[src/rtl/alu_control_sequencer.sv]
`default_nettype none
// ============================================================================
// Module   : alu_control_sequencer
// Brief    : Moore control unit that sequences DataPath fetch (T0-T2) and
//            register-register ALU execute (T3-T6); optional SINGLE_STEP_EN
//            macro adds a step port that gates every state transition.
// Revision : 1.0 - initial release
// ============================================================================
module alu_control_sequencer #(
  parameter int CNT_W = 16
) (
  input  logic             clock,
  input  logic             clear,
  input  logic             run,
  input  logic             mem_rdy,
  input  logic [31:0]      ir,
`ifdef SINGLE_STEP_EN
  input  logic             step,
`endif
  output logic [15:0]      Rin,
  output logic [15:0]      Rout,
  output logic             PCout,
  output logic             PCin,
  output logic             incPC,
  output logic             MARin,
  output logic             MDRin,
  output logic             read,
  output logic             MDRout,
  output logic             IRin,
  output logic             Yin,
  output logic             Zin,
  output logic             ZLowOut,
  output logic             ZHighOut,
  output logic             HIin,
  output logic             LOin,
  output logic [4:0]       opcode,
  output logic             busy,
  output logic             halted,
  output logic             illegal,
  output logic [CNT_W-1:0] instr_cnt
);

  localparam logic [4:0] c_op_add  = 5'b00011;
  localparam logic [4:0] c_op_sub  = 5'b00100;
  localparam logic [4:0] c_op_and  = 5'b00101;
  localparam logic [4:0] c_op_or   = 5'b00110;
  localparam logic [4:0] c_op_shr  = 5'b00111;
  localparam logic [4:0] c_op_shra = 5'b01000;
  localparam logic [4:0] c_op_shl  = 5'b01001;
  localparam logic [4:0] c_op_ror  = 5'b01010;
  localparam logic [4:0] c_op_rol  = 5'b01011;
  localparam logic [4:0] c_op_mul  = 5'b01111;
  localparam logic [4:0] c_op_div  = 5'b10000;
  localparam logic [4:0] c_op_neg  = 5'b10001;
  localparam logic [4:0] c_op_not  = 5'b10010;
  localparam logic [4:0] c_op_nop  = 5'b11010;
  localparam logic [4:0] c_op_halt = 5'b11011;

  typedef enum logic [3:0] {
    S_IDLE = 4'd0,
    S_T0   = 4'd1,
    S_T1   = 4'd2,
    S_T2   = 4'd3,
    S_T3   = 4'd4,
    S_T4   = 4'd5,
    S_T5   = 4'd6,
    S_T6   = 4'd7,
    S_HALT = 4'd8
  } state_t;

  state_t             state_q, state_d;
  logic [CNT_W-1:0]   cnt_q, cnt_d;
  logic               illegal_q, illegal_d;

  logic [4:0]         op;
  logic [15:0]        ra_oh, rb_oh, rc_oh;
  logic               is_alu, is_unary, is_muldiv, is_nop, is_halt;
  logic               adv;
  logic               unused_ir_bits;

  assign op             = ir[31:27];
  assign ra_oh          = 16'h0001 << ir[26:23];
  assign rb_oh          = 16'h0001 << ir[22:19];
  assign rc_oh          = 16'h0001 << ir[18:15];
  assign unused_ir_bits = ^ir[14:0];

`ifdef SINGLE_STEP_EN
  assign adv = step;
`else
  assign adv = 1'b1;
`endif

  always_comb begin
    is_alu    = 1'b0;
    is_unary  = 1'b0;
    is_muldiv = 1'b0;
    is_nop    = 1'b0;
    is_halt   = 1'b0;
    case (op)
      c_op_add, c_op_sub, c_op_and, c_op_or, c_op_shr,
      c_op_shra, c_op_shl, c_op_ror, c_op_rol: is_alu = 1'b1;
      c_op_mul, c_op_div: begin
        is_alu    = 1'b1;
        is_muldiv = 1'b1;
      end
      c_op_neg, c_op_not: begin
        is_alu   = 1'b1;
        is_unary = 1'b1;
      end
      c_op_nop:  is_nop  = 1'b1;
      c_op_halt: is_halt = 1'b1;
      default: ;
    endcase
  end

  // Next state; every retirement (nop at T3, ALU at T5/T6) bumps the counter.
  always_comb begin
    state_d   = state_q;
    cnt_d     = cnt_q;
    illegal_d = illegal_q;
    if (adv) begin
      case (state_q)
        S_IDLE: if (run) state_d = S_T0;
        S_T0:   state_d = S_T1;
        S_T1:   if (mem_rdy) state_d = S_T2;
        S_T2:   state_d = S_T3;
        S_T3: begin
          if (is_alu) begin
            state_d = S_T4;
          end else if (is_nop) begin
            cnt_d   = cnt_q + CNT_W'(1);
            state_d = run ? S_T0 : S_IDLE;
          end else if (is_halt) begin
            cnt_d   = cnt_q + CNT_W'(1);
            state_d = S_HALT;
          end else begin
            illegal_d = 1'b1;
            state_d   = S_IDLE;
          end
        end
        S_T4:   state_d = S_T5;
        S_T5: begin
          if (is_muldiv) begin
            state_d = S_T6;
          end else begin
            cnt_d   = cnt_q + CNT_W'(1);
            state_d = run ? S_T0 : S_IDLE;
          end
        end
        S_T6: begin
          cnt_d   = cnt_q + CNT_W'(1);
          state_d = run ? S_T0 : S_IDLE;
        end
        S_HALT: state_d = S_HALT;
        default: state_d = S_IDLE;
      endcase
    end
  end

  always_ff @(posedge clock or posedge clear) begin
    if (clear) begin
      state_q   <= S_IDLE;
      cnt_q     <= '0;
      illegal_q <= 1'b0;
    end else begin
      state_q   <= state_d;
      cnt_q     <= cnt_d;
      illegal_q <= illegal_d;
    end
  end

  // Controls depend on state_q plus the IR fields, which are stable from T3 on.
  always_comb begin
    Rin      = '0;
    Rout     = '0;
    PCout    = 1'b0;
    PCin     = 1'b0;
    incPC    = 1'b0;
    MARin    = 1'b0;
    MDRin    = 1'b0;
    read     = 1'b0;
    MDRout   = 1'b0;
    IRin     = 1'b0;
    Yin      = 1'b0;
    Zin      = 1'b0;
    ZLowOut  = 1'b0;
    ZHighOut = 1'b0;
    HIin     = 1'b0;
    LOin     = 1'b0;
    opcode   = '0;
    busy     = 1'b0;
    halted   = 1'b0;
    case (state_q)
      S_T0: begin
        busy  = 1'b1;
        PCout = 1'b1;
        MARin = 1'b1;
        incPC = 1'b1;
        Zin   = 1'b1;
      end
      S_T1: begin
        busy    = 1'b1;
        ZLowOut = 1'b1;
        PCin    = 1'b1;
        read    = 1'b1;
        MDRin   = 1'b1;
      end
      S_T2: begin
        busy   = 1'b1;
        MDRout = 1'b1;
        IRin   = 1'b1;
      end
      S_T3: begin
        busy = 1'b1;
        if (is_alu) begin
          Rout = rb_oh;
          Yin  = 1'b1;
        end
      end
      S_T4: begin
        busy   = 1'b1;
        Rout   = is_unary ? rb_oh : rc_oh;
        opcode = op;
        Zin    = 1'b1;
      end
      S_T5: begin
        busy    = 1'b1;
        ZLowOut = 1'b1;
        if (is_muldiv) LOin = 1'b1;
        else           Rin  = ra_oh;
      end
      S_T6: begin
        busy     = 1'b1;
        ZHighOut = 1'b1;
        HIin     = 1'b1;
      end
      S_HALT: halted = 1'b1;
      default: ;
    endcase
  end

  assign instr_cnt = cnt_q;
  assign illegal   = illegal_q;

endmodule
`default_nettype wire

[config.mk]
export PLATFORM = asap7
export DESIGN_NAME = alu_control_sequencer
export DESIGN_NICKNAME = d
export VERILOG_FILES = /design/src/rtl/alu_control_sequencer.sv
export SDC_FILE = /design/constraint.sdc
export NUM_CORES = 1
export LEC_CHECK = 0
export BUFFER_PORTS_ARGS = -buffer_cell BUFx2_ASAP7_75t_R
export CAP_MARGIN = 20
export CORE_ASPECT_RATIO = 1.1
export CORE_UTILIZATION = 45
export CORNER = BC
export CTS_BUF_LIST = BUFx4_ASAP7_75t_R BUFx8_ASAP7_75t_R
export DETAILED_ROUTE_END_ITERATION = 12
export PLACE_DENSITY = 0.8
export SLEW_MARGIN = 15
export SYNTH_ARGS = -nofsm -noshare
export SYNTH_HDL_FRONTEND = slang
export SYNTH_SLANG_ARGS = --single-unit
[constraint.sdc]
# times in ps, capacitances in fF
create_clock -name clock -period 220 [get_ports clock]
set_input_delay 44 -clock clock [delete_from_list [all_inputs] [get_ports clock]]
set_output_delay 44 -clock clock [all_outputs]
set_load 0.5 [all_outputs]
# Yosys cells after proc, flatten, opt, wreduce, memory -nomap -nowiden
# Index checks and enable logic that the tools add are counted.
[word_totals]
register_bits = 21
out_inout_bits = 70
input_bits = 36
wordCells = 85
[classes]
shifts = 3
n_addsub = 1
mux = 36
bitwise = 3
reduce_logical = 11
eq_ne = 28
[op_table]
columns = ["op", "count"]
rows = [
  ["$mux W16", 8],
  ["$pmux W16 S3", 1],
  ["$shl A1 B4 Y16 const A", 3],
  ["$pmux W4 S9", 1],
  ["$pmux W16 S2", 1],
  ["$eq A5 B4 Y1 const B", 5],
  ["$eq A5 B5 Y1 const B", 5],
  ["$eq A5 B3 Y1 const B", 4],
  ["$mux W4", 5],
  ["$mux W1", 18],
  ["$add A16 B1 Y16 const B", 1],
  ["$eq A4 B3 Y1 const B", 4],
  ["$reduce_or A13 Y1", 1],
  ["$eq A4 B2 Y1 const B", 2],
  ["$ne A2 B2 Y1 const B", 4],
  ["$reduce_and A4 Y1", 2],
  ["$reduce_or A2 Y1", 4],
  ["$reduce_or A7 Y1", 1],
  ["$eq A5 B2 Y1 const B", 1],
  ["$mux W5", 1],
  ["$eq A4 B1 Y1 const B", 1],
  ["$eq A4 B4 Y1 const B", 1],
  ["$logic_not A4 Y1", 1],
  ["$mux W3", 1],
  ["other kinds (4)", 6],
]

# Longest topological paths before layout
# Gate-level depths: netlist of run 1.
[logic_depth]
ltp_word = 6
ltp_mapped = 8
depth_no_buf = 6

# Worst setup path after synthesis of run 1
# Ideal clock, no wire load.
[synth_timing]
path_kind = "reg2reg"
start = "register cnt_q[1] (netlist: instr_cnt[1])"
end = "register cnt_q[13] (netlist: instr_cnt[13])"
arrival_time_ps = 214.1
setup_slack_ps = -9.2
stages_incl_launch_ff = 7
path_buffers = 0
path_cell_list = "DFFASRHQNx1 OR4x2 OR2x6 OR5x1 OR2x6 OR5x1 XNOR2x1"
[synth_between]
elab_chain_len = 5
[synth_rtl]
columns = ["element", "line", "rtl"]
rows = [
  ["start: declaration", "72", "logic [CNT_W-1:0] cnt_q, cnt_d;"],
  ["start signal: assignment", "167", "cnt_q <= cnt_d;"],
  ["$add A16 B1 Y16 *", "--", ""],
  ["$mux W16", "133", "end else if (is_halt) begin"],
  ["$mux W16", "130", "end else if (is_nop) begin"],
  ["$mux W16", "128", "if (is_alu) begin"],
  ["$pmux W16 S3 *", "122", "case (state_q)"],
]
# Mark *: on every way between the ends. The rest lies on a longest branch, timed or not. The select of a mux whose other input is x is not followed.
# A chain may end at the register's enable or synchronous reset.

# Worst setup path in the final report of run 1
[layout_timing]
start = "register state_q[1]"
end = "output Rin[14]"
[layout_between]
elab_chain_len = 2
[layout_rtl]
columns = ["element", "line", "rtl"]
rows = [
  ["start: declaration", "71", "state_t state_q, state_d;"],
  ["start signal: assignment", "166", "state_q <= state_d;"],
  ["$eq A4 B3 Y1", "193", "case (state_q)"],
  ["$mux W16", "193", ""],
  ["end: declaration", "20", "output logic [15:0] Rin,"],
]
# Every way passes these cells.

==> qor.yml, run 1 <==
busiest_layer: "M3"
gp_congestion: 0.5318
totalWireLength_um: 798
clk_latency_ps: 39
grt_pass1_vias: 2791
relSlewSlack_pct: 58.45
fmax_ghz: 3.862
io_pins: 106
hold_ws_ps: 34.86
num_antenna_cells: 0
final_common_cell: "BUFx3"
grt_use_m3_pct: 18.48
dr.pass1.iters: 4
grt_usage_pct: 8.730
cts_root_buf: "BUFx4"
netlist_top_cells_area: "DFFASRHQNx1 27%, AND3x1 11%, AND2x2 7.6%"
grt_max_degree: 22
yosysTopAreaCellShare_pct: 26.50
postRouteAntennaNets: 0
grt_overflow: 0
worstHoldPathType: "input port to async pin"
p_leak_nw: 30.78
area_delta_synth_final_pct: 47.23
violations: "setup timing"
r2r_cells: 8
h-tree-depth: 1
timing.rr.end: "instr_cnt[8]"
setup_tns_ps: -1115
critical_path.max_fanout: 4
start_util_pct: 46.47
grt_use_m2_pct: 18.14
pre_cts_slack_ps: -14.16
setup_violations: 39
ir_drop_mv: 5.384
crit_required_ps: 176
drtIter0Drc: 92
cts_buffers: 3
crit_type: "flip-flop to output pin"
core_um2: 64.63
fin_nets: 441
routed_via_density: 6.562
port-buffer-count: 90
seq_area_frac_synth_pct: 26.50
dieArea_um2: 103.5
cts_sinks: 21
timing_hold_violations_final: 0
p_total_mw: 0.8064
worstReg2RegStart: "state_q[1]"
critPathLaunch: "state_q[1]"
vias: 3058
fp.dieW_um: 9.789
worst-slew-pin-transition_ps: 132.9
cts_tree: "built"
dieHeight_um: 10.57
post-route-drc-count: 0
critPathArrivalTime_ps: 215
avgSynthCellArea_um2: 0.1133
finalClockSkew_ps: 1.927
outcome: "finished, violations left"
r2r_setup_slack_ps: 1
grt_pass1_wl_um: 1214
pwr_density_cell_nw_per_um2: 18230
drv_slew: 0
grt_use_m4_pct: 2.369
cts.path.max_buffers: 2
crit_path_end_kind: "output pin"
crit_path_end: "Rin[14]"
synth_warnings: 1
synth_cell_types: 27
startpoint_type: "flip-flop"
fin_crit_ps: 259.0
layout-drive-gt1-share_pct: 50.50
ys_ff_latch: 21
cts.clk_slew.worst_paths_ps: 18
dpl.hpwl_um: 600.5
netlist_area_um2: 30.04
dp_cells: 451
max_cap_violations: 0
fin_cells: 466
yosysTopAreaCell: "DFFASRHQNx1"
synthCells: 265
mostFrequentLayoutCells: "64 x BUFx3, 60 x BUFx2, 34 x INVx1"
grt_setup_unrepaired: "true"
rows: 31
wl_per_cell_um: 1.712
period_share_pct: 117.7
timing.final.ws_setup_ps: -38.96
critical path, cell delays in order, from the launching register on:
cell         delay (ps)
DFFASRHQNx1          52
BUFx3                20
OR4x1                27
NOR2x1               20
AND3x4               25
AND3x1               19
BUFx3                12
registers in the layout, summed over array words and instances, names as in the netlist:
signal	cells
instr_cnt	16
illegal	1
state_q	4
area by class of cell:
cell class	count	area (um2)
fillers	365	20.41
multi-input cells	188	20.22
repair buffers	133	11.28
flip-flops and latches	21	7.961
well taps	62	1.808
inverters	37	1.662
tie cells	21	0.9185
clock buffers	3	0.3062
clock inverters	1	0.05832
power breakdown:
part	switching [mW]	total, mW	internal, mW
logic	0.230	0.535	0.305
clock network	0.0468	0.0812	0.0344
registers	0.0288	0.190	0.161
cells in the mapped netlist:
| cell | count |
|---|---|
| AND3x1 | 39 |
| INVx1 | 37 |
| AND2x2 | 26 |
| DFFASRHQNx1 | 21 |
| AO21x1 | 19 |
| BUFx2 | 19 |
| AO32x1 | 15 |
| NOR2x1 | 13 |
| AND4x1 | 11 |
| XNOR2x2 | 9 |
| OR5x1 | 7 |
| OR3x1 | 6 |
| OR4x1 | 6 |
| NAND2x1 | 5 |
| OA21x2 | 5 |
| OA211x2 | 4 |
| OAI21x1 | 4 |
| OR2x2 | 4 |
| XNOR2x1 | 4 |
| OR4x2 | 3 |
| OR2x6 | 2 |
| AO33x2 | 1 |
| AOI21x1 | 1 |
| NAND2x2 | 1 |
| OR3x2 | 1 |
| OR3x4 | 1 |
| TIEHIx1 | 1 |
worst min path at each step:
stage                  from            end  cells past startpoint
floorplan           illegal        illegal                      1
global placement    illegal        illegal                      1
detailed placement  illegal        illegal                      1
CTS                   clear  instr_cnt[12]                      2
global route          clear  instr_cnt[12]                      2
finish                clear  instr_cnt[12]                      2
metal layers:
layer / vias to the layer above / wire length, um
M5: 0 / 37
M3: 226 / 402
M2: 1592 / 278
M4: 55 / 80
M7: - / 0
M1: 1185 / -
M6: 0 / 0
kinds of logic (layout without fill, tap and decap cells):
logic type	count (synthesis)	in the layout	synth area share, %
compound gates	49	49	17.04
buf+inv	56	174	10.00
simple gates	125	126	39.17
other cells	1	21	0.1456
xor+xnor	13	13	7.136
flops	21	21	26.50
stage by stage:
stage	utilization [%]	instance area (um2)
after floorplan	-	30.92
after global placement	63.55	41.07
after detailed placement	63.55	41.07
after CTS	66.01	42.66
after global routing	68.42	44.22
final	68.42	44.22
repair_timing:
action                                  in CTS  in global routing
resized for setup                           35                 18
pin swaps                                    6                  9
setup buffers                                8                  6
endpoints found under the setup margin      47                 57
hold buffers                                 0                  0
gates cloned                                 0                  1
No activity file was read; power rests on OpenSTA's default activity.
==> run 2, diff against run 1 <==
- ABC_AREA: default -> 1
- CORE_UTILIZATION: 45 -> 47
==> run 2 against run 1 <==
Compared with the run above:
- the run still ends with setup timing unresolved
- synthesized cell count grew 22%
- register-to-register slack gained 6 ps
- worst setup slack gained 7.3 ps
- clock power is essentially flat
- sequential power grew 7%
==> qor.yml, run 2 <==
outcome: "finished, violations left"
violations: "setup timing"
grt_setup_unrepaired: "true"
r2r_setup_slack_ps: 7  # +6 ps
layout-drive-gt1-share_pct: 45.59  # -4.9 points
area_delta_synth_final_pct: 39.25
grt_max_degree: 22  # unchanged
grt_overflow: 0  # unchanged
wl_per_cell_um: 1.584  # -7.5%
cts_root_buf: "BUFx4"
fin_nets: 502  # +14%
synthFlopType: "DFFASRHQNx1"
m3WireLength_um: 446  # +11%
core_um2: 73.61  # +14%
dp_cells: 521  # +16%
netlist_top_cells_area: "DFFASRHQNx1 22%, NOR2x1 6.8%, INVx1 6.1%"
timing_hold_violations_final: 0  # unchanged
start_util_pct: 48.84  # +2.4 points
drv_slew: 0  # unchanged
wl_m2_um: 291  # +4.7%
period_share_pct: 114.4  # -3.3 points
ys_ff_latch: 21  # unchanged
seq_area_frac_synth_pct: 22.14  # -4.4 points
dieArea_um2: 115.5  # +12%
startpoint_type: "flip-flop"
setup_violations: 39  # unchanged
largest_register_ffs: 16  # unchanged
min-delay-start: "mem_rdy"
timing.final.ws_setup_ps: -31.64  # +7.319 ps
h-tree-depth: 1  # unchanged
crit_type: "flip-flop to output pin"
ir_drop_mv: 5.057  # -6.1%
synthCells: 323  # +22%
grt_pass1_vias: 3182  # +14%
fillerInstances: 401  # +9.9%
cts_buffers: 3  # unchanged
cts.path.max_buffers: 2  # unchanged
synth_cell_types: 30  # +11%
cts.clk_slew.worst_paths_ps: 17  # about the same
grt_usage_pct: 8.933  # +0.20 points
drtIter0Drc: 61  # -34%
final_area_um2: 50.07  # +13%
postLayoutCoreUtil_pct: 68.01  # -0.41 points
vias: 3341  # +9.3%
cts_tree: "built"
synth_warnings: 1  # unchanged
gp_congestion: 0.5436  # +2.2%
final_common_cell: "BUFx3"
worstReg2RegStart: "state_q[1]"
p_leak_nw: 32.91  # +6.9%
fp.dieW_um: 10.34  # +5.6%
postRouteAntennaNets: 0  # unchanged
critPathArrivalTime_ps: 208  # -7 ps
fmax_ghz: 3.974  # +2.9%
port-buffer-count: 90  # unchanged
timing.rr.end: "instr_cnt[5]"
totalWireLength_um: 841  # +5.4%
netlist_area_um2: 35.95  # +20%
hold_end: "state_q[0]"
mostFrequentLayoutCells: "76 x BUFx3, 53 x BUFx2, 43 x INVx1"
critical_path.max_fanout: 12  # +8
crit_path_end_kind: "output pin"
rows: 33  # +6.5%
wl_m4_um: 68  # -15%
num_antenna_cells: 0  # unchanged
setup_tns_ps: -1090  # +25.14 ps
fin_cells: 531  # +14%
r2r_cells: 9  # +1
grt_pass1_wl_um: 1386  # +14%
avgSynthCellArea_um2: 0.1113  # -1.8%
topRoutingLayerUsed: "M5"
yosysMostFrequentCell: "INVx1"
async_flop_share_pct: 100.0  # unchanged
post-route-drc-count: 0  # unchanged
dr.pass1.iters: 3  # -1
fin_crit_ps: 251.6  # -7.319 ps
io_pins: 106  # unchanged
yosysTopAreaCell: "DFFASRHQNx1"
dpl.hpwl_um: 695.5  # +16%
finalClockSkew_ps: 2.020  # +0.09340 ps
crit_required_ps: 176  # about the same
worstHoldPathType: "input port to flip-flop"
routed_via_density: 6.292  # -4.1%
synth_common_cells: "50 x INVx1, 28 x NOR2x1, 25 x NAND2x1, 21 x AND4x1, 21 x DFFASRHQNx1"
place_area_um2: 47.79  # +16%
yosysTopAreaCellShare_pct: 22.14  # -4.4 points
pwr_density_cell_nw_per_um2: 17440  # -4.4%
relSlewSlack_pct: 56.86  # -1.6 points
clk_latency_ps: 39  # about the same
p_total_mw: 0.8732  # +8.3%
hold_path_depth: 4
max_cap_violations: 0  # unchanged
worst-slew-pin-transition_ps: 138.0  # +5.100 ps
cts_sinks: 21  # unchanged
dieHeight_um: 11.17  # +5.7%
## run 2: cell count changes after synthesis, sizes merged, moves of 10 or more
| cell | before | now |
|---|---|---|
| NOR2 | 13 | 37 |
| AND3 | 39 | 19 |
| AND2 | 26 | 16 |
| NAND2 | 6 | 28 |
| OAI21 | 4 | 18 |
| AND4 | 11 | 21 |
| XNOR2 | 13 | 0 |
| INV | 37 | 56 |
| AOI21 | 1 | 15 |
## run 2: what timing repair did
action	CTS	global route
endpoints found under the hold margin	0	0
setup buffers	2	5
pin swaps	19	11
gates resized for setup	49	12
endpoints found under the setup margin	39	50
cloned	1	0
hold buffers	0	0
## run 2: logic make-up (layout without fill, tap and decap cells)
| group | count (synthesis) | count (layout) | share of synthesized area [%] |
|---|---|---|---|
| AND/OR/NAND/NOR | 144 | 144 | 40.67 |
| AO/OA/AOI/OAI | 73 | 73 | 22.06 |
| other | 1 | 21 | 0.1217 |
| flip-flops | 21 | 21 | 22.14 |
| XOR/XNOR | 7 | 7 | 3.163 |
| buffers and inverters | 77 | 199 | 11.84 |
## run 2: final cells by class
| class | instances | area [um2] | share of cell area (%) |
|---|---|---|---|
| multi-input cells | 224 | 24.28 | 48.49 |
| clock inverters | 1 | 0.05832 | 0.1165 |
| repair buffers | 139 | 11.94 | 23.85 |
| clock buffers | 3 | 0.3062 | 0.6115 |
| well taps | 66 | 1.925 | 3.844 |
| tie cells | 21 | 0.9185 | 1.835 |
| inverters | 56 | 2.683 | 5.358 |
| flip-flops and latches | 21 | 7.961 | 15.90 |
## run 2: metal layers
metal / GRT usage [%] / vias up
M4: 2.271 / 47
M3: 19.99 / 192
M7: 0 / -
M1: - / 1338
M2: 18.25 / 1764
M5: 2.542 / 0
M6: 0 / 0
## run 2: how the worst max path moves through the flow
stage	to	cells after the start	start	slack, ps
finish	Rout[15]	8	state_q[3]	-32
floorplan	Rout[15]	6	state_q[1]	7
global placement	Rin[11]	8	ir[28]	-11
detailed placement	Rin[9]	8	ir[28]	-16
global route	Rout[8]	9	state_q[3]	-38
CTS	Rout[14]	9	state_q[3]	-32
## run 2: through the flow
stage / hold WS (ps) / worst slack, ps
finish: 28.21 / -31.64
global placement: 37.45 / -11.43
floorplan: 35.90 / 7.421
detailed placement: 37.69 / -16.35
global route: 29.35 / -37.59
CTS: 27.67 / -32.07
## run 2: critical path: stages, from the launching register on
cell and delay (ps):
DFFASRHQNx1 50, INVx2 13, NOR2x2 12, INVx3 11, NOR2x2 13, BUFx6f 18
OA21x2 14, AO32x1 21, BUFx3 13
## run 2: report_power, final
| part | switching [mW] | internal [mW] |
|---|---|---|
| registers | 0.0428 | 0.160 |
| clock network | 0.0468 | 0.0344 |
| logic | 0.295 | 0.294 |
==> run 3, diff against run 2 <==
--- a/config.mk
+++ b/config.mk
@@ -15,5 +15,5 @@
 export DETAILED_ROUTE_END_ITERATION = 12
 export PLACE_DENSITY = 0.8
-export SLEW_MARGIN = 15
+export SLEW_MARGIN = 20
 export SYNTH_ARGS = -nofsm -noshare
 export SYNTH_HDL_FRONTEND = slang
==> constraint.sdc (replaced) <==
# times in ps, capacitances in fF
create_clock -name clock -period 220 [get_ports clock]
set_input_delay 44 -clock clock [delete_from_list [all_inputs] [get_ports clock]]
set_output_delay 44 -clock clock [all_outputs]
set_load 10 [all_outputs]
==> run 3 against run 2 <==
Compared with the run above:
- combinational power increased by 75%
- total power increased by 50%
- maximum frequency decreased by 6.1%
- highest routed layer unchanged
- wire length increased by 11%
- worst setup slack got worse by 16 ps
- the run still ends with setup timing unresolved
- cell count increased by 3.4%
- register-to-register slack got worse by 9 ps
- clock skew increased by 0.15 ps
- sequential cell count unchanged
- largest power group unchanged
- final area increased by 15%
- global-route usage increased by 0.88 points
- via count increased by 3.3%
- critical path type unchanged
==> qor.yml, run 3 (synthesis results as in run 2) <==
outcome: "finished, violations left"
violations: "setup timing"
area_delta_synth_final_pct: 59.57
setup_violations: 50  # +28%
fmax_ghz: 3.731  # -6.1%
grt_setup_unrepaired: "true"
routed_via_density: 6.288  # about the same
gp_congestion: 0.5383  # -0.97%
postRouteAntennaNets: 0  # unchanged
pwr_density_cell_nw_per_um2: 22890  # +31%
critPathTopFamily: "simple AND/OR/NAND/NOR gates"
period_share_pct: 121.8  # +7.4 points
worst-slew-pin-transition_ps: 132.0  # -5.999 ps
finalClockSkew_ps: 2.170  # +0.1498 ps
fin_crit_ps: 268.0  # +16.37 ps
p_switching_mw: 0.6844  # +78%
drtIter0Drc: 71  # +16%
critPathArrivalTime_ps: 224  # +16 ps
cts.hold.buffers_added: 0  # unchanged
power_frac_seq_pct: 15.4  # -7.8 points
ir_drop_mv: 7.710  # +52%
dieArea_um2: 115.5  # unchanged
p_comb_share_pct: 78.4  # +11 points
crit_path_end_kind: "output pin"
dr.pass1.iters: 4  # +1
pwr-share-clk_pct: 6.2  # -3.1 points
start_util_pct: 48.84  # unchanged
clk_latency_ps: 40  # about the same
p_total_mw: 1.313  # +50%
intPower_mw: 0.6289  # +29%
critical_path.max_fanout: 8  # -4
p_leak_nw: 43.05  # +31%
cts.path.max_buffers: 2  # unchanged
totalWireLength_um: 937  # +11%
grt_usage_pct: 9.808  # +0.88 points
rows: 33  # unchanged
grt_overflow: 0  # unchanged
cts_sinks: 21  # unchanged
crit_required_ps: 176  # about the same
slowest_stage: "DFFASRHQNx1"
h-tree-depth: 1  # unchanged
cts_buffers: 3  # unchanged
vias: 3452  # +3.3%
wl_per_cell_um: 1.707  # +7.8%
drv_slew: 0  # unchanged
core_um2: 73.61  # unchanged
relSlewSlack_pct: 58.74  # +1.9 points
worstHoldPathType: "input port to flip-flop"
cts_root_buf: "BUFx4"
grt_max_degree: 22  # unchanged
io_pins: 106  # unchanged
cp_common_cell: "AND3x4"
dpl.hpwl_um: 692  # -0.50%
cp_cell_sequence: "BUFx3, INVx3, AND3x4, NAND2x2, INVx2, AND3x4, AND4x2, BUFx6f"
final_area_um2: 57.37  # +15%
dieHeight_um: 11.17  # unchanged
swShare_pct: 52.11  # +8.1 points
crit_buf_inv: 4  # unchanged
timing.final.ws_setup_ps: -48.00  # -16.37 ps
grt_pass1_wl_um: 1514  # +9.2%
crit_type: "flip-flop to output pin"
fp.dieW_um: 10.34  # unchanged
grt_pass1_vias: 3318  # +4.3%
fin_nets: 520  # +3.6%
startpoint_type: "flip-flop"
post-route-drc-count: 0  # unchanged
num_antenna_cells: 0  # unchanged
place_area_um2: 49.54  # +3.7%
largest_register_ffs: 16  # unchanged
cts.clk_slew.worst_paths_ps: 18  # about the same
max_cap_violations: 0  # unchanged
cts_tree: "built"
layout-drive-gt1-share_pct: 53.21  # +7.6 points
timing_hold_violations_final: 0  # unchanged
port-buffer-count: 90  # unchanged
cpPeakStageDelay_ps: 52  # +2 ps
hold_ws_ps: 27.69  # -0.5196 ps
mostFrequentLayoutCells: "57 x BUFx6f, 53 x BUFx3, 44 x INVx1"
final_common_cell: "BUFx6f"
## run 3: worst min-delay path, cell delays in order
cell and delay (ps):
BUFx2 10, INVx1 5, AO32x1 16, AOI21x1 6
## run 3: per-layer routing
layer  GRT usage [%]  routed length (um)
M2             19.11                 302
M3             21.62                 487
M4             4.095                 111
M5             2.616                  35
M6                 0                   0
M7                 0                   0
## run 3: area by class of cell
type,instances,area (um2)
Timing Repair Buffer,155,17.60
Inverter,56,2.741
Fill cell,320,16.24
Clock inverter,1,0.05832
Tie cell,21,0.9185
Tap cell,66,1.925
Multi-Input combinational cell,226,25.86
Clock buffer,3,0.3062
Sequential cell,21,7.961
## run 3: worst paths after layout
| kind | startpoint | endpoint | slack [ps] | cells past startpoint |
|---|---|---|---|---|
| min in group asynchronous | clear | illegal | 34 | 2 |
| setup reg to reg | state_q[1] | instr_cnt[10] | -2 | 11 |
| hold reg to reg | illegal | illegal | 39 | 1 |
| hold / removal | mem_rdy | state_q[0] | 28 | 4 |
| setup / recovery | state_q[1] | Rin[0] | -48 | 8 |
| max in group asynchronous | clear | instr_cnt[2] | 166 | 2 |
## run 3: power groups by stage
stage | Combinational (mW) | Sequential (mW) | Clock, mW
floorplan | 0.631 | 0.212 | 0
global placement | 0.834 | 0.204 | 0
detailed placement | 0.841 | 0.205 | 0
CTS | 0.977 | 0.202 | 0.0817
global route | 1.06 | 0.205 | 0.0857
finish | 1.03 | 0.202 | 0.0813
## run 3: stage by stage
step / cells / TNS [ps] / setup WS [ps] / util, %
6_report: 549 / -1516 / -48.00 / 77.94
5_1_grt: 549 / -1789 / -54.14 / 77.94
4_1_cts: 543 / -1391 / -46.77 / 76.29
3_5_place_dp: 530 / -1095 / -38.46 / 67.30
3_3_place_gp: 530 / -1024 / -37.25 / 67.30
2_1_floorplan: 343 / -239.5 / -20.36 / -
## run 3: what timing repair did
action,4_1_cts,5_1_grt
pin swaps,10,17
gates cloned,2,2
endpoints found under the setup margin,50,65
resized for setup,183,16
setup buffers,7,6
